[config.mk]
export PLATFORM = asap7
export DESIGN_NAME = mac_pe_stream
export DESIGN_NICKNAME = d
export VERILOG_FILES = /design/src/rtl/mac_pe_pkg.sv /design/src/rtl/booth_csa_tree.sv /design/src/rtl/mac_pe_stream.sv
export SDC_FILE = /design/constraint.sdc
export NUM_CORES = 1
export LEC_CHECK = 0
export BUFFER_PORTS_ARGS = -buffer_cell BUFx2_ASAP7_75t_R
export CORE_ASPECT_RATIO = 0.9
export CORE_MARGIN = 1
export CORE_UTILIZATION = 35
export CORNER = BC
export CTS_BUF_LIST = BUFx2_ASAP7_75t_R
export DETAILED_ROUTE_END_ITERATION = 8
export PLACE_DENSITY = 0.63
export SYNTH_ARGS = -nofsm -noshare
export SYNTH_HDL_FRONTEND = slang
export SYNTH_SLANG_ARGS = --single-unit
[constraint.sdc]
# times in ps, capacitances in fF
create_clock -name clk -period 1295 [get_ports clk]
set_clock_uncertainty 5 [all_clocks]
set_input_delay 129.5 -clock clk [delete_from_list [all_inputs] [get_ports clk]]
set_output_delay 129.5 -clock clk [all_outputs]
set_load 10 [all_outputs]
[src/rtl/mac_pe_pkg.sv]
// Shared definitions for the streaming MAC PE: Booth radix-4 digit selects,
// partial-product count, default accumulator margin and saturation limits.
package mac_pe_pkg;

    typedef enum logic [2:0] {
        BOOTH_ZERO = 3'd0,
        BOOTH_POS1 = 3'd1,
        BOOTH_POS2 = 3'd2,
        BOOTH_NEG2 = 3'd3,
        BOOTH_NEG1 = 3'd4
    } booth_sel_t;

    localparam int DEFAULT_W    = 16;
    localparam int ACC_W_MARGIN = 8;
    localparam int MAX_ACC_W    = 256;

    function automatic int pp_count(input int w);
        return w / 2;
    endfunction

    // Triplet is {b[2i+1], b[2i], b[2i-1]}
    function automatic booth_sel_t booth_encode(input logic [2:0] bits);
        case (bits)
            3'b001, 3'b010: return BOOTH_POS1;
            3'b011:         return BOOTH_POS2;
            3'b100:         return BOOTH_NEG2;
            3'b101, 3'b110: return BOOTH_NEG1;
            default:        return BOOTH_ZERO;
        endcase
    endfunction

    function automatic logic [MAX_ACC_W-1:0] sat_pos(input int acc_w);
        logic [MAX_ACC_W-1:0] v;
        v = '0;
        for (int i = 0; i < MAX_ACC_W; i++) begin
            if (i < acc_w - 1) v[i] = 1'b1;
        end
        return v;
    endfunction

    // Only the low acc_w bits are meaningful: sign bit set, all others clear
    function automatic logic [MAX_ACC_W-1:0] sat_neg(input int acc_w);
        return ~sat_pos(acc_w);
    endfunction

endpackage

[src/rtl/booth_csa_tree.sv]
// Combinational radix-4 Booth multiplier front end: W/2 partial products
// compressed by a carry-save chain into two rows whose sum is a*b mod 2^(2W).
module booth_csa_tree
    import mac_pe_pkg::*;
#(
    parameter int W = DEFAULT_W
) (
    input  logic [W-1:0]   i_a,
    input  logic [W-1:0]   i_b,
    output logic [2*W-1:0] o_row0,
    output logic [2*W-1:0] o_row1
);
    localparam int NPP = pp_count(W);

    logic [2*W-1:0] w_a_ext;
    logic [W:0]     w_bx;
    logic [2*W-1:0] w_pp [NPP];

    assign w_a_ext = {{W{i_a[W-1]}}, i_a};
    assign w_bx    = {i_b, 1'b0};

    // Partial products: Booth digit times sign-extended a, weighted by 4^i
    always_comb begin
        logic [2*W-1:0] v_mag;
        for (int i = 0; i < NPP; i++) begin
            case (booth_encode(w_bx[2*i +: 3]))
                BOOTH_POS1: v_mag = w_a_ext;
                BOOTH_POS2: v_mag = w_a_ext << 1;
                BOOTH_NEG1: v_mag = -w_a_ext;
                BOOTH_NEG2: v_mag = -(w_a_ext << 1);
                default:    v_mag = '0;
            endcase
            w_pp[i] = v_mag << (2*i);
        end
    end

    // 3:2 carry-save reduction down to two rows
    always_comb begin
        logic [2*W-1:0] v_r0;
        logic [2*W-1:0] v_r1;
        logic [2*W-1:0] v_s;
        logic [2*W-1:0] v_c;
        v_r0 = w_pp[0];
        v_r1 = w_pp[1];
        for (int i = 2; i < NPP; i++) begin
            v_s  = v_r0 ^ v_r1 ^ w_pp[i];
            v_c  = ((v_r0 & v_r1) | (v_r0 & w_pp[i]) | (v_r1 & w_pp[i])) << 1;
            v_r0 = v_s;
            v_r1 = v_c;
        end
        o_row0 = v_r0;
        o_row1 = v_r1;
    end

endmodule

[src/rtl/mac_pe_stream.sv]
// Two-stage streaming signed MAC PE with frame framing and operand forwarding.
// Build option: define MAC_PE_SAT_EN to saturate the accumulator instead of wrapping.
module mac_pe_stream
    import mac_pe_pkg::*;
#(
    parameter int W     = DEFAULT_W,
    parameter int ACC_W = 2*W + ACC_W_MARGIN
) (
    input  logic             clk,
    input  logic             rst,
    input  logic             in_valid,
    output logic             in_ready,
    input  logic [W-1:0]     a,
    input  logic [W-1:0]     b,
    input  logic             in_clr,
    input  logic             in_last,
    output logic [W-1:0]     a_out,
    output logic [W-1:0]     b_out,
    output logic             out_valid,
    input  logic             out_ready,
    output logic [ACC_W-1:0] out_acc,
    output logic             out_ovf
);
`ifdef MAC_PE_SAT_EN
    localparam logic [ACC_W-1:0] SAT_POS = ACC_W'(sat_pos(ACC_W));
    localparam logic [ACC_W-1:0] SAT_NEG = ACC_W'(sat_neg(ACC_W));
`endif

    logic             w_en;
    logic [2*W-1:0]   w_row0;
    logic [2*W-1:0]   w_row1;
    logic [2*W-1:0]   w_prod;
    logic [ACC_W-1:0] w_p;
    logic [ACC_W-1:0] w_base;
    logic [ACC_W-1:0] w_sum;
    logic [ACC_W-1:0] w_acc_n;
    logic             w_ovf_add;
    logic             w_ovf_n;

    logic [2*W-1:0]   r_row0;
    logic [2*W-1:0]   r_row1;
    logic             r_s1_valid;
    logic             r_s1_clr;
    logic             r_s1_last;
    logic [ACC_W-1:0] r_acc;
    logic             r_ovf;
    logic [W-1:0]     r_a_out;
    logic [W-1:0]     r_b_out;
    logic             r_out_valid;
    logic [ACC_W-1:0] r_out_acc;
    logic             r_out_ovf;

    booth_csa_tree #(.W(W)) u_tree (
        .i_a    (a),
        .i_b    (b),
        .o_row0 (w_row0),
        .o_row1 (w_row1)
    );

    // A held result blocks the whole pipe
    assign w_en     = ~(r_out_valid & ~out_ready);
    assign in_ready = w_en;

    assign w_prod = r_row0 + r_row1;
    assign w_p    = {{(ACC_W-2*W){w_prod[2*W-1]}}, w_prod};

    // Accumulate with signed-overflow detection, optional clamping
    always_comb begin
        w_base    = r_s1_clr ? '0 : r_acc;
        w_sum     = w_base + w_p;
        w_ovf_add = (w_base[ACC_W-1] == w_p[ACC_W-1]) && (w_sum[ACC_W-1] != w_base[ACC_W-1]);
        w_ovf_n   = (r_s1_clr ? 1'b0 : r_ovf) | w_ovf_add;
`ifdef MAC_PE_SAT_EN
        if (w_ovf_add) begin
            w_acc_n = w_base[ACC_W-1] ? SAT_NEG : SAT_POS;
        end else begin
            w_acc_n = w_sum;
        end
`else
        w_acc_n = w_sum;
`endif
    end

    // S1: capture product rows, framing bits and forwarded operands
    always_ff @(posedge clk or posedge rst) begin
        if (rst) begin
            r_row0     <= '0;
            r_row1     <= '0;
            r_s1_valid <= 1'b0;
            r_s1_clr   <= 1'b0;
            r_s1_last  <= 1'b0;
            r_a_out    <= '0;
            r_b_out    <= '0;
        end else if (w_en) begin
            r_row0     <= w_row0;
            r_row1     <= w_row1;
            r_s1_valid <= in_valid;
            r_s1_clr   <= in_clr;
            r_s1_last  <= in_last;
            if (in_valid) begin
                r_a_out <= a;
                r_b_out <= b;
            end
        end
    end

    // S2: accumulator update and result hand-off; a completing frame reloads out_valid
    always_ff @(posedge clk or posedge rst) begin
        if (rst) begin
            r_acc       <= '0;
            r_ovf       <= 1'b0;
            r_out_valid <= 1'b0;
            r_out_acc   <= '0;
            r_out_ovf   <= 1'b0;
        end else begin
            if (r_out_valid && out_ready) r_out_valid <= 1'b0;
            if (w_en && r_s1_valid) begin
                if (r_s1_last) begin
                    r_out_acc   <= w_acc_n;
                    r_out_ovf   <= w_ovf_n;
                    r_out_valid <= 1'b1;
                    r_acc       <= '0;
                    r_ovf       <= 1'b0;
                end else begin
                    r_acc <= w_acc_n;
                    r_ovf <= w_ovf_n;
                end
            end
        end
    end

    assign a_out     = r_a_out;
    assign b_out     = r_b_out;
    assign out_valid = r_out_valid;
    assign out_acc   = r_out_acc;
    assign out_ovf   = r_out_ovf;

endmodule
==> metrics.txt, run 1 <==
# TYPE chip_impl_metric gauge
chip_impl_info{name="outcome",value="completed"} 1
chip_impl_metric{name="combinationalPowerShare",unit=""} 0.792
chip_impl_metric{name="worst_setup_hold_path_clk_slew",unit="ps"} 37
chip_impl_info{name="setup_cp_type",value="in2reg"} 1
chip_impl_metric{name="cp.arrival",unit="ps"} 951
chip_impl_metric{name="grt_remaining_overflow",unit=""} 0
chip_impl_info{name="reg2reg_from",value="r_s1_clr"} 1
chip_impl_info{name="top_cells_by_area_synth",value="DFFASRHQNx1_ASAP7_75t_R 21%, AO21x1_ASAP7_75t_R 9.4%, FAx1_ASAP7_75t_R 6.8%"} 1
chip_impl_metric{name="cts.path.max_buffers",unit=""} 2
chip_impl_info{name="end_point_of_the_most_critical_hold_path",value="r_acc[29]"} 1
chip_impl_metric{name="cts.sinks",unit=""} 174
chip_impl_info{name="crit_path_cell_trace",value="BUFx2 > OR5x1 > OR5x1 > OR3x2 > OR3x1 > OA21x2 > AO21x1 > FAx1 > NOR2x1 > NOR2x1 > XNOR2x2 > INVx1 > FAx1 > XNOR2x2 > XOR2x2 > INVx1 > FAx1 > AND3x1 > AO32x1 > NOR2x1 > XOR2x2 > AO21x1"} 1
chip_impl_metric{name="drive_gt1_frac",unit=""} 0.301
chip_impl_info{name="worst_hold_path_type",value="reg2reg"} 1
chip_impl_metric{name="max-cap-violations",unit=""} 0
chip_impl_metric{name="initial_core_utilization",unit=""} 0.354
chip_impl_metric{name="wl_per_cell",unit="microns"} 2.61
chip_impl_info{name="cp_slowest_cell",value="FAx1_ASAP7_75t_R"} 1
chip_impl_metric{name="layout_min_cycle_time",unit="ps"} 902
chip_impl_metric{name="postCtsSetupBuffers",unit=""} 0
chip_impl_metric{name="place.gp.congestion",unit=""} 0.612
chip_impl_metric{name="finalNetCount",unit=""} 2877
chip_impl_metric{name="dpl.hpwl",unit="mm"} 5.60
chip_impl_metric{name="yosys.area.top_type_share",unit=""} 0.210
chip_impl_metric{name="grt_pass1_wl",unit="mm"} 11.8
chip_impl_metric{name="wl",unit="mm"} 7.84
chip_impl_metric{name="post-route-worst-setup-slack",unit="ps"} 393
chip_impl_metric{name="routed_via_density",unit=""} 8.16
chip_impl_metric{name="internal_power",unit="uW"} 1300
chip_impl_metric{name="synth.avg_cell_area",unit="sq um"} 0.119
chip_impl_metric{name="grt_pass1_vias",unit=""} 20566
chip_impl_info{name="synth_top_cells_by_count",value="353 x INVx1_ASAP7_75t_R, 335 x AO21x1_ASAP7_75t_R, 221 x BUFx2_ASAP7_75t_R"} 1
chip_impl_metric{name="insertion_delay",unit="ps"} 75
chip_impl_metric{name="sw_frac_of_total",unit=""} 0.486
chip_impl_metric{name="power_frac_clock",unit=""} 0.045
chip_impl_info{name="min_from",value="r_acc[29]"} 1
chip_impl_metric{name="min_period_over_period",unit=""} 0.697
chip_impl_metric{name="maximum_number_of_pins_on_one_net_before_global_route_repair",unit=""} 106
chip_impl_metric{name="flow.area_growth_from_synthesis",unit="%"} 3.76
chip_impl_info{name="tritoncts_clock_tree",value="built"} 1
chip_impl_info{name="path_delay_family",value="adder cells"} 1
chip_impl_metric{name="path_buf_inv",unit=""} 3
chip_impl_metric{name="cts.hold.buffers_added",unit=""} 0
chip_impl_metric{name="p_sw",unit="uW"} 1220
chip_impl_metric{name="critPathMaxStageDelay",unit="ps"} 171
chip_impl_info{name="end_kind",value="register"} 1
chip_impl_metric{name="dpl_worst_slack",unit="ps"} 322
chip_impl_metric{name="cts_resized",unit=""} 0
chip_impl_metric{name="placeableCoreArea",unit="sq um"} 884
chip_impl_metric{name="boundaryPins",unit=""} 113
chip_impl_metric{name="cts_htree_levels",unit=""} 4
chip_impl_metric{name="synth-seq-area-share",unit=""} 0.210
chip_impl_metric{name="vertical_die_dimension",unit="microns"} 30.4
chip_impl_info{name="critical_path.reg2reg.endpoint",value="r_acc[39]"} 1
chip_impl_metric{name="timing.setup.tns",unit="ps"} 0
chip_impl_metric{name="track_usage",unit=""} 0.0912
chip_impl_metric{name="timing.slew.headroom",unit=""} 0.192
chip_impl_metric{name="sequentialPowerShare",unit=""} 0.163
chip_impl_metric{name="floorplan.die_area",unit="sq um"} 1020
chip_impl_metric{name="synth_area",unit="sq um"} 313
chip_impl_info{name="launching_element_type_of_the_critical_path",value="primary input"} 1
chip_impl_metric{name="postSynthRegisterBits",unit=""} 174
chip_impl_metric{name="port-buffer-count",unit=""} 112
chip_impl_metric{name="antenna_cells",unit=""} 0
chip_impl_metric{name="min_path_cells",unit=""} 1
chip_impl_info{name="synth.largest_area_cell",value="DFFASRHQNx1_ASAP7_75t_R"} 1
chip_impl_info{name="rsz_0062_raised_after_global_routing",value="false"} 1
chip_impl_metric{name="leakagePower",unit="uW"} 0.184
chip_impl_metric{name="cp_data_required_time",unit="ps"} 1344
chip_impl_metric{name="vdd.ir_drop.worst",unit="V"} 0.00318
chip_impl_metric{name="yosysWarnings",unit=""} 1
chip_impl_info{name="cts_root_buf",value="BUFx2_ASAP7_75t_R"} 1
chip_impl_metric{name="via_count",unit=""} 24545
chip_impl_metric{name="r2r_setup_slack",unit="ps"} 802
chip_impl_metric{name="yosys.cell_types.count",unit=""} 44
chip_impl_metric{name="post_drt_antenna_nets",unit=""} 0
chip_impl_metric{name="worstMarginPinSlew",unit="ps"} 259
chip_impl_info{name="synthMostInstantiatedCell",value="INVx1_ASAP7_75t_R"} 1
chip_impl_metric{name="post-route-util",unit=""} 0.368
chip_impl_metric{name="synthArstFlopShare",unit=""} 1.00
chip_impl_metric{name="r2r_cells",unit=""} 16
chip_impl_metric{name="number_of_iterations_in_the_first_detailed_routing_pass",unit=""} 4
chip_impl_metric{name="final-setup-viol-count",unit=""} 0
chip_impl_metric{name="dpl-instance-area",unit="sq um"} 321
chip_impl_metric{name="drc_errors",unit=""} 0
chip_impl_metric{name="post_synth_inst_count",unit=""} 2642
chip_impl_metric{name="placementRows",unit=""} 104
chip_impl_metric{name="report.final.slew_viol_count",unit=""} 0
chip_impl_metric{name="cts_inserted_buffers",unit=""} 17
chip_impl_metric{name="violation_count_after_the_first_detailed_route_iteration",unit=""} 619
chip_impl_metric{name="final_cell_area",unit="sq um"} 325
chip_impl_metric{name="report.final.hold_viol_count",unit=""} 0
chip_impl_metric{name="power_density",unit="nW/um^2"} 7750
chip_impl_metric{name="timing.critical_path.fanout_max",unit=""} 29
chip_impl_info{name="top_ff_cell_synth",value="DFFASRHQNx1_ASAP7_75t_R"} 1
chip_impl_metric{name="die_w",unit="microns"} 33.5
chip_impl_metric{name="whs",unit="ps"} 33.7
chip_impl_metric{name="fmax",unit="MHz"} 1110
[power by group through the flow]
stage          sequential (uW)  clock [uW]  combinational [uW]
6_report                   410         114                2000
5_1_grt                    418         123                2080
4_1_cts                    410         117                2000
3_5_place_dp               416           0                2000
3_3_place_gp               416           0                1990
2_1_floorplan              373           0                1860
[routing by layer]
| metal | global-route usage | wire, microns | vias up |
|---|---|---|---|
| M2 | 0.242 | 3220 | 13792 |
| M1 | - | - | 8849 |
| M3 | 0.162 | 3460 | 1756 |
| M6 | 0 | 0 | 0 |
| M7 | 0 | 0 | - |
| M4 | 0.0292 | 987 | 146 |
| M5 | 0.0162 | 176 | 2 |
[registers in the layout (all words and copies together), names as in the netlist]
name        count
r_acc          40
r_s1_last       1
r_row1         24
out_valid       1
r_ovf           1
a_out          16
b_out          16
out_acc        40
out_ovf         1
r_row0         32
r_s1_valid      1
r_s1_clr        1
[through the flow]
stage	std cells	total power, uW
after floorplan	2815	2240
after global placement	2977	2400
after detailed placement	2977	2410
after CTS	3009	2520
after global routing	3009	2620
final	3009	2520
[worst max-delay path by stage]
stage	from	end	cells after the start
2_1_floorplan	a[4]	r_row0[31]	23
5_1_grt	a[0]	r_row0[31]	22
6_report	a[0]	r_row0[31]	22
3_3_place_gp	a[0]	r_row0[31]	22
4_1_cts	a[0]	r_row0[31]	22
3_5_place_dp	a[0]	r_row0[31]	22
[logic make-up (layout without fill, tap and decap cells)]
| group | Yosys count | after routing | synth area share |
|---|---|---|---|
| flip-flops | 174 | 174 | 0.210 |
| other | 1 | 174 | 0.000140 |
| AND/OR/NAND/NOR | 687 | 687 | 0.198 |
| adder cells (fa/ha/maj) | 138 | 138 | 0.0820 |
| AO/OA/AOI/OAI | 887 | 887 | 0.317 |
| XOR/XNOR | 175 | 175 | 0.0896 |
| buffers and inverters | 580 | 513 | 0.103 |
[layout by cell type (no fill, tap or decap), types with 67 or more instances in the layout]
cell and count:
OA21x2_ASAP7_75t_R 93, TIEHIx1_ASAP7_75t_R 174, OA211x2_ASAP7_75t_R 106, XOR2x2_ASAP7_75t_R 67, AND3x1_ASAP7_75t_R 74, AND2x2_ASAP7_75t_R 154, NOR2x1_ASAP7_75t_R 97, XNOR2x2_ASAP7_75t_R 107
NAND2x1_ASAP7_75t_R 185, AO21x1_ASAP7_75t_R 335, BUFx2_ASAP7_75t_R 131, FAx1_ASAP7_75t_R 104, DFFASRHQNx1_ASAP7_75t_R 174, AO32x1_ASAP7_75t_R 101, INVx1_ASAP7_75t_R 351
[cell type report]
cell class | count | area [sq um]
Timing Repair Buffer | 128 | 9.68
Inverter | 353 | 15.5
Fill cell | 4459 | 559
Clock inverter | 13 | 2.33
Multi-Input combinational cell | 1887 | 215
Tie cell | 174 | 7.61
Sequential cell | 174 | 66.0
Clock buffer | 19 | 1.39
Tap cell | 261 | 7.61
Power figures use the tool's default switching activity.
==> run 2, diff against run 1 <==
- ABC_AREA: not set -> 1
- clock period: 1295 -> 920 ps (I/O delays scaled with it)
==> run 2 against run 1 <==
Against the previous run: sequential power rose by 33%; clock power is 58% higher; largest cell class unchanged; largest power group unchanged; wire length decreased by 20%.
==> metrics.txt, run 2 <==
# TYPE chip_impl_metric gauge
chip_impl_metric{name="cts_resized",unit=""} 0
chip_impl_metric{name="cts_htree_levels",unit=""} 4
chip_impl_metric{name="yosysWarnings",unit=""} 1
chip_impl_metric{name="min_period_over_period",unit=""} 0.762
chip_impl_metric{name="floorplan.die_area",unit="sq um"} 913
chip_impl_metric{name="dpl-instance-area",unit="sq um"} 292
chip_impl_metric{name="final_cell_area",unit="sq um"} 297
chip_impl_metric{name="worst_setup_hold_path_clk_slew",unit="ps"} 43
chip_impl_metric{name="leakagePower",unit="uW"} 0.153
chip_impl_metric{name="vdd.ir_drop.worst",unit="V"} 0.00338
chip_impl_info{name="launching_element_type_of_the_critical_path",value="primary input"} 1
chip_impl_metric{name="via_count",unit=""} 20572
chip_impl_metric{name="report.final.slew_viol_count",unit=""} 0
chip_impl_metric{name="postSynthRegisterBits",unit=""} 174
chip_impl_metric{name="whs",unit="ps"} 19.8
chip_impl_metric{name="number_of_fill_cells",unit=""} 3831
chip_impl_metric{name="layout_min_cycle_time",unit="ps"} 701
chip_impl_metric{name="grt_pass1_vias",unit=""} 18838
chip_impl_metric{name="grt_pass1_wl",unit="mm"} 10.0
chip_impl_metric{name="routed_via_density",unit=""} 7.57
chip_impl_metric{name="yosys.area.top_type_share",unit=""} 0.237
chip_impl_info{name="layout_common_cells",value="412 x INVx1_ASAP7_75t_R, 270 x NOR2x1_ASAP7_75t_R, 187 x AO21x1_ASAP7_75t_R"} 1
chip_impl_info{name="tritoncts_clock_tree",value="built"} 1
chip_impl_metric{name="cts.path.max_buffers",unit=""} 2
chip_impl_metric{name="track_usage",unit=""} 0.0843
chip_impl_metric{name="cts_inserted_buffers",unit=""} 17
chip_impl_metric{name="timing.critical_path.fanout_max",unit=""} 20
chip_impl_metric{name="grt_remaining_overflow",unit=""} 0
chip_impl_metric{name="synth-seq-area-share",unit=""} 0.237
chip_impl_metric{name="vertical_die_dimension",unit="microns"} 28.8
chip_impl_info{name="outcome",value="completed"} 1
chip_impl_metric{name="dpl_worst_slack",unit="ps"} 152
chip_impl_metric{name="cp_data_required_time",unit="ps"} 972
chip_impl_info{name="worst_hold_path_type",value="in2reg"} 1
chip_impl_metric{name="cp.arrival",unit="ps"} 753
chip_impl_metric{name="timing.slew.headroom",unit=""} 0.388
chip_impl_info{name="crit_path_cell_trace",value="BUFx2 > NOR2x1 > AND2x2 > NAND2x1 > OR3x2 > NOR2x2 > AOI21x1 > INVx1 > OA21x2 > INVx1 > FAx1 > OAI21x1 > XOR2x2 > INVx1 > FAx1 > XOR2x2 > XNOR2x2 > FAx1 > INVx1 > FAx1 > AO21x1 > OAI21x1"} 1
chip_impl_info{name="cts_root_buf",value="BUFx2_ASAP7_75t_R"} 1
chip_impl_metric{name="final-setup-viol-count",unit=""} 0
chip_impl_metric{name="synth_area",unit="sq um"} 279
chip_impl_metric{name="number_of_iterations_in_the_first_detailed_routing_pass",unit=""} 4
chip_impl_metric{name="initial_core_utilization",unit=""} 0.354
chip_impl_metric{name="cts.sinks",unit=""} 174
chip_impl_metric{name="post-route-worst-setup-slack",unit="ps"} 219
chip_impl_info{name="top_cells_by_area_synth",value="DFFASRHQNx1_ASAP7_75t_R 24%, NOR2x1_ASAP7_75t_R 8.5%, FAx1_ASAP7_75t_R 7.6%"} 1
chip_impl_info{name="end_kind",value="register"} 1
chip_impl_metric{name="postCtsSetupBuffers",unit=""} 0
chip_impl_metric{name="placeableCoreArea",unit="sq um"} 786
chip_impl_metric{name="post_synth_inst_count",unit=""} 2277
chip_impl_metric{name="finalNetCount",unit=""} 2599
chip_impl_metric{name="timing.setup.tns",unit="ps"} 0
chip_impl_metric{name="dr_wl_m3",unit="mm"} 3.06
chip_impl_metric{name="power_density",unit="nW/um^2"} 11900
chip_impl_metric{name="maximum_number_of_pins_on_one_net_before_global_route_repair",unit=""} 111
chip_impl_info{name="synthMostInstantiatedCell",value="INVx1_ASAP7_75t_R"} 1
chip_impl_info{name="synth.largest_area_cell",value="DFFASRHQNx1_ASAP7_75t_R"} 1
chip_impl_metric{name="violation_count_after_the_first_detailed_route_iteration",unit=""} 708
chip_impl_metric{name="placementRows",unit=""} 98
chip_impl_info{name="setup_cp_type",value="in2reg"} 1
chip_impl_info{name="synth_top_cells_by_count",value="414 x INVx1_ASAP7_75t_R, 270 x NOR2x1_ASAP7_75t_R, 187 x AO21x1_ASAP7_75t_R"} 1
chip_impl_info{name="rsz_0062_raised_after_global_routing",value="false"} 1
chip_impl_metric{name="wl_per_cell",unit="microns"} 2.32
chip_impl_metric{name="post_drt_antenna_nets",unit=""} 0
chip_impl_info{name="path_delay_family",value="adder cells"} 1
chip_impl_metric{name="placed_cells_incl_taps",unit=""} 2684
chip_impl_info{name="top_ff_cell_synth",value="DFFASRHQNx1_ASAP7_75t_R"} 1
chip_impl_metric{name="finalNonFillerCells",unit=""} 2716
chip_impl_metric{name="report.final.hold_viol_count",unit=""} 0
chip_impl_metric{name="cts.hold.buffers_added",unit=""} 0
chip_impl_metric{name="min_path_cells",unit=""} 2
chip_impl_metric{name="worstMarginPinSlew",unit="ps"} 196
chip_impl_metric{name="insertion_delay",unit="ps"} 77
chip_impl_metric{name="dpl.hpwl",unit="mm"} 4.99
chip_impl_metric{name="drc_errors",unit=""} 0
chip_impl_metric{name="synth.avg_cell_area",unit="sq um"} 0.122
chip_impl_metric{name="max-cap-violations",unit=""} 0
chip_impl_info{name="cp_slowest_cell",value="FAx1_ASAP7_75t_R"} 1
chip_impl_metric{name="wl",unit="mm"} 6.30
chip_impl_metric{name="drive_gt1_frac",unit=""} 0.184
chip_impl_metric{name="flow.area_growth_from_synthesis",unit="%"} 6.66
chip_impl_metric{name="port-buffer-count",unit=""} 112
chip_impl_metric{name="antenna_cells",unit=""} 0
chip_impl_metric{name="yosys.cell_types.count",unit=""} 43
chip_impl_metric{name="fmax",unit="MHz"} 1430
chip_impl_metric{name="path_buf_inv",unit=""} 5
chip_impl_metric{name="critPathMaxStageDelay",unit="ps"} 70
chip_impl_metric{name="synthArstFlopShare",unit=""} 1.00
chip_impl_metric{name="routed-wl-m4",unit="microns"} 697
chip_impl_metric{name="register_area",unit="sq um"} 66.0
chip_impl_info{name="final_common_cell",value="INVx1_ASAP7_75t_R"} 1
chip_impl_metric{name="critical_path_depth",unit=""} 22
chip_impl_metric{name="boundaryPins",unit=""} 113
chip_impl_metric{name="die_w",unit="microns"} 31.7
chip_impl_metric{name="multiInputGateArea",unit="sq um"} 184
chip_impl_metric{name="routedLengthm2",unit="mm"} 2.38
chip_impl_metric{name="r2r_cells",unit=""} 18
chip_impl_metric{name="place.gp.congestion",unit=""} 0.594
## run 2: cell count changes after synthesis, moves of 51 or more
cell	change
OA211x2_ASAP7_75t_R	-100
INVx1_ASAP7_75t_R	+61
NOR2x1_ASAP7_75t_R	+173
OA21x2_ASAP7_75t_R	-59
AOI221x1_ASAP7_75t_R	+51
XNOR2x2_ASAP7_75t_R	-80
OAI21x1_ASAP7_75t_R	+72
OR3x1_ASAP7_75t_R	-53
AO21x1_ASAP7_75t_R	-148
AND2x2_ASAP7_75t_R	-61
BUFx2_ASAP7_75t_R	-103
## run 2: worst register-to-register path, stage by stage (launching register included)
cell and delay [ps]:
DFFASRHQNx1_ASAP7_75t_R 98, INVx1_ASAP7_75t_R 85, OR3x1_ASAP7_75t_R 50, NAND2x1_ASAP7_75t_R 17, NOR2x1_ASAP7_75t_R 16, AOI21x1_ASAP7_75t_R 13, OAI21x1_ASAP7_75t_R 13, AOI21x1_ASAP7_75t_R 17
NOR2x1_ASAP7_75t_R 13, NOR2x1_ASAP7_75t_R 16, NOR2x1_ASAP7_75t_R 18, OAI21x1_ASAP7_75t_R 12, NAND2x1_ASAP7_75t_R 11, AO21x1_ASAP7_75t_R 27, AND2x2_ASAP7_75t_R 20, OAI21x1_ASAP7_75t_R 18
NAND2x2_ASAP7_75t_R 11, XNOR2x1_ASAP7_75t_R 20, AOI21x1_ASAP7_75t_R 10
## run 2: final cells by class
cell class | count | share of cell area
well taps | 246 | 0.0241
multi-input cells | 1551 | 0.619
clock inverters | 15 | 0.0129
flip-flops and latches | 174 | 0.222
clock buffers | 17 | 0.00417
inverters | 419 | 0.0623
repair buffers | 120 | 0.0300
tie cells | 174 | 0.0256
## run 2: final timing paths
check                           slack [ps]     endpoint      start
worst max-delay path                   219   r_row0[28]       a[0]
worst min-delay path                    20     r_s1_clr     in_clr
worst max register to register         416  out_acc[39]   r_s1_clr
worst min register to register          36    r_acc[27]  r_acc[27]
max in group asynchronous              743  out_acc[34]        rst
min in group asynchronous               30    r_row0[5]        rst
## run 2: layer usage
metal	track usage	vias to the layer above	part of all wire
M4	0.0234	156	0.11
M6	0	0	0.00095
M1	-	7548	-
M5	0.0190	2	0.024
M7	0	-	0
M2	0.202	11438	0.38
M3	0.167	1428	0.49
## run 2: kinds of logic (layout without fill, tap and decap cells)
| group | Yosys count | count (layout) | share of synthesized area |
|---|---|---|---|
| AOI/OAI and AO/OA | 723 | 723 | 0.310 |
| and+or+nand+nor | 592 | 592 | 0.199 |
| buffers and inverters | 551 | 571 | 0.103 |
| DFF | 174 | 174 | 0.237 |
| xor gates and xnor gates | 124 | 124 | 0.0717 |
| adders and majority gates | 112 | 112 | 0.0800 |
| other | 1 | 174 | 0.000157 |
## run 2: report_power, final
part / internal (uW) / switching, uW
sequential: 436 / 111
combinational: 1130 / 1700
clock: 46.5 / 134
total: 1610 / 1940
## run 2: per-stage QoR
step | util | power [uW]
final | 0.378 | 3550
after global routing | 0.378 | 3710
after CTS | 0.378 | 3570
after detailed placement | 0.372 | 3390
after global placement | 0.372 | 3360
after floorplan | - | 3140
==> run 3, diff against run 2 <==
- ABC_AREA: 1 -> 0
- PLACE_DENSITY: 0.63 -> 0.64
- clock period: 920 -> 600 ps (I/O delays scaled with it)
==> run 3 against run 2 <==
Against the previous run: total power is 56% higher; cell count is 14% higher; wire length is 19% higher; core utilization about the same; hold slack got worse by 4.6 ps; non-clock buffer count increased by 98; via count grew 18%; flip-flop and latch count did not move; sequential power grew 61%; largest cell class unchanged.
==> metrics.txt, run 3 (same netlist as run 1, synthesis figures left out) <==
# TYPE chip_impl_metric gauge
chip_impl_metric{name="finalNonFillerCells",unit=""} 3099
chip_impl_metric{name="vertical_die_dimension",unit="microns"} 30.4
chip_impl_metric{name="initial_core_utilization",unit=""} 0.354
chip_impl_metric{name="cp_data_required_time",unit="ps"} 647
chip_impl_metric{name="wl",unit="mm"} 7.49
chip_impl_metric{name="worst_setup_hold_path_clk_slew",unit="ps"} 41
chip_impl_info{name="outcome",value="completed"} 1
chip_impl_metric{name="cts.sinks",unit=""} 174
chip_impl_metric{name="port-buffer-count",unit=""} 112
chip_impl_metric{name="timing.slew.headroom",unit=""} 0.389
chip_impl_info{name="rsz_0062_raised_after_global_routing",value="false"} 1
chip_impl_metric{name="placementRows",unit=""} 104
chip_impl_info{name="tritoncts_clock_tree",value="built"} 1
chip_impl_metric{name="floorplan.die_area",unit="sq um"} 1020
chip_impl_metric{name="cts_htree_levels",unit=""} 4
chip_impl_metric{name="p_sw",unit="uW"} 2670
chip_impl_metric{name="cts.path.max_buffers",unit=""} 2
chip_impl_metric{name="max-cap-violations",unit=""} 0
chip_impl_metric{name="grt_remaining_overflow",unit=""} 0
chip_impl_metric{name="drive_gt1_frac",unit=""} 0.324
chip_impl_metric{name="timing.critical_path.fanout_max",unit=""} 3
chip_impl_metric{name="power_frac_clock",unit=""} 0.047
chip_impl_metric{name="number_of_fill_cells",unit=""} 4470
chip_impl_info{name="worst_path_most_repeated_cell",value="FAx1_ASAP7_75t_R"} 1
chip_impl_metric{name="internal_power",unit="uW"} 2860
chip_impl_metric{name="number_of_iterations_in_the_first_detailed_routing_pass",unit=""} 4
chip_impl_metric{name="post-route-util",unit=""} 0.378
chip_impl_metric{name="critPathMaxStageDelay",unit="ps"} 57
chip_impl_metric{name="sw_frac_of_total",unit=""} 0.483
chip_impl_metric{name="cts_inserted_buffers",unit=""} 17
chip_impl_metric{name="antenna_cells",unit=""} 0
chip_impl_metric{name="grt_pass1_vias",unit=""} 20966
chip_impl_metric{name="maximum_number_of_pins_on_one_net_before_global_route_repair",unit=""} 69
chip_impl_metric{name="leakagePower",unit="uW"} 0.191
chip_impl_metric{name="placeableCoreArea",unit="sq um"} 884
chip_impl_metric{name="report.final.slew_viol_count",unit=""} 0
chip_impl_metric{name="postCtsSetupBuffers",unit=""} 0
chip_impl_metric{name="path_buf_inv",unit=""} 3
chip_impl_metric{name="final-setup-viol-count",unit=""} 0
chip_impl_info{name="launching_element_type_of_the_critical_path",value="primary input"} 1
chip_impl_metric{name="grt_pass1_wl",unit="mm"} 11.6
chip_impl_metric{name="post_drt_antenna_nets",unit=""} 0
chip_impl_metric{name="placed_cells_incl_taps",unit=""} 3057
chip_impl_metric{name="finalNetCount",unit=""} 2967
chip_impl_metric{name="layout_min_cycle_time",unit="ps"} 561
chip_impl_metric{name="combinationalPowerShare",unit=""} 0.793
chip_impl_metric{name="cp.arrival",unit="ps"} 608
chip_impl_metric{name="report.final.hold_viol_count",unit=""} 0
chip_impl_metric{name="cts_resized",unit=""} 0
chip_impl_metric{name="drc_errors",unit=""} 0
chip_impl_metric{name="wl_per_cell",unit="microns"} 2.42
chip_impl_metric{name="cts.hold.buffers_added",unit=""} 9
chip_impl_info{name="cp_slowest_cell",value="FAx1_ASAP7_75t_R"} 1
chip_impl_info{name="end_kind",value="register"} 1
chip_impl_info{name="crit_path_cell_trace",value="BUFx2 > OR5x1 > OR5x1 > OR3x2 > OR3x1 > XNOR2x2 > AND2x2 > AO21x1 > AO32x1 > INVx1 > FAx1 > FAx1 > FAx1 > FAx1 > INVx1 > FAx1 > FAx1 > OA21x2"} 1
chip_impl_metric{name="min_period_over_period",unit=""} 0.935
chip_impl_metric{name="multiInputGateArea",unit="sq um"} 215
chip_impl_metric{name="post-route-worst-setup-slack",unit="ps"} 38.8
chip_impl_metric{name="fmax",unit="MHz"} 1780
chip_impl_info{name="cts_root_buf",value="BUFx2_ASAP7_75t_R"} 1
chip_impl_metric{name="insertion_delay",unit="ps"} 74
chip_impl_metric{name="boundaryPins",unit=""} 113
chip_impl_metric{name="vdd.ir_drop.worst",unit="V"} 0.00769
chip_impl_metric{name="dpl.hpwl",unit="mm"} 5.71
chip_impl_metric{name="p_total",unit="uW"} 5530
chip_impl_info{name="layout_common_cells",value="349 x INVx1_ASAP7_75t_R, 334 x AO21x1_ASAP7_75t_R, 185 x NAND2x1_ASAP7_75t_R"} 1
chip_impl_metric{name="flow.area_growth_from_synthesis",unit="%"} 6.69
chip_impl_metric{name="worstMarginPinSlew",unit="ps"} 196
chip_impl_info{name="final_common_cell",value="INVx1_ASAP7_75t_R"} 1
chip_impl_metric{name="violation_count_after_the_first_detailed_route_iteration",unit=""} 680
chip_impl_metric{name="register_area",unit="sq um"} 66.0
chip_impl_info{name="worst_hold_path_type",value="in2async"} 1
chip_impl_info{name="setup_cp_type",value="in2reg"} 1
chip_impl_metric{name="place.gp.congestion",unit=""} 0.601
chip_impl_metric{name="track_usage",unit=""} 0.0876
chip_impl_metric{name="power_density",unit="nW/um^2"} 16500
chip_impl_info{name="path_delay_family",value="adder cells"} 1
chip_impl_metric{name="timing.setup.tns",unit="ps"} 0
chip_impl_metric{name="via_count",unit=""} 24357
chip_impl_metric{name="die_w",unit="microns"} 33.5
chip_impl_metric{name="sequentialPowerShare",unit=""} 0.160
chip_impl_metric{name="routed_via_density",unit=""} 7.86
chip_impl_metric{name="dpl_worst_slack",unit="ps"} -26.1
-- run 3: cell types whose count changed in the layout (fill, tap and decap cells not counted), moves of 59 or more --
cell	change
AND2x2_ASAP7_75t_R	+61
AO21x1_ASAP7_75t_R	+147
BUFx3_ASAP7_75t_R	+81
INVx1_ASAP7_75t_R	-63
NOR2x1_ASAP7_75t_R	-173
OA211x2_ASAP7_75t_R	+100
OA21x2_ASAP7_75t_R	+59
OAI21x1_ASAP7_75t_R	-72
XNOR2x2_ASAP7_75t_R	+80
-- run 3: final timing paths --
| path | cells after the start | slack [ps] | from | to |
|---|---|---|---|---|
| max in group asynchronous | 4 | 458 | rst | r_row0[29] |
| hold / removal | 3 | 15 | rst | r_row0[7] |
| min in group clk | 3 | 15 | a[6] | a_out[6] |
| setup / recovery | 18 | 39 | a[0] | r_row0[15] |
| setup reg to reg | 15 | 110 | r_row1[8] | r_acc[36] |
| hold reg to reg | 1 | 34 | r_acc[29] | r_acc[29] |
-- run 3: power groups by stage --
stage                     Clock, uW  Combinational, uW  Sequential, uW
after floorplan                   0               4030             806
after global placement            0               4360             894
after detailed placement          0               4380             896
after CTS                       267               4390             883
after global routing            283               4570             900
final                           261               4380             883
-- run 3: final cells by class --
cell class              instances  share of cell area
multi-input cells            1887               0.643
tie cells                     174              0.0228
inverters                     353              0.0464
clock buffers                  17             0.00371
clock inverters                15              0.0105
flip-flops and latches        174               0.197
well taps                     261              0.0228
repair buffers                218              0.0531
-- run 3: through the flow --
step                hold WS (ps)  instance area, sq um
floorplan                   31.9                   321
global placement            33.2                   329
detailed placement          33.4                   329
CTS                        0.579                   334
global route                3.83                   334
finish                      15.2                   334
-- run 3: layer usage --
metal / routed length, microns / global-route usage
M7: 0 / 0
M6: 0 / 0
M5: 83 / 0.0112
M4: 793 / 0.0190
M3: 3530 / 0.167
M2: 3090 / 0.231
-- run 3: worst register-to-register path, stage delays in order (launching register included) --
cell and delay [ps]:
DFFASRHQNx1_ASAP7_75t_R 62, NOR2x1_ASAP7_75t_R 19, FAx1_ASAP7_75t_R 88, XOR2x2_ASAP7_75t_R 42
AND4x1_ASAP7_75t_R 23, OA33x2_ASAP7_75t_R 19, AO22x1_ASAP7_75t_R 23, AO211x2_ASAP7_75t_R 27
AO211x2_ASAP7_75t_R 23, NAND2x1_ASAP7_75t_R 7, OR3x1_ASAP7_75t_R 24, AO21x1_ASAP7_75t_R 25
NAND2x1_ASAP7_75t_R 26, OR2x2_ASAP7_75t_R 22, AND5x1_ASAP7_75t_R 28, AO221x1_ASAP7_75t_R 16
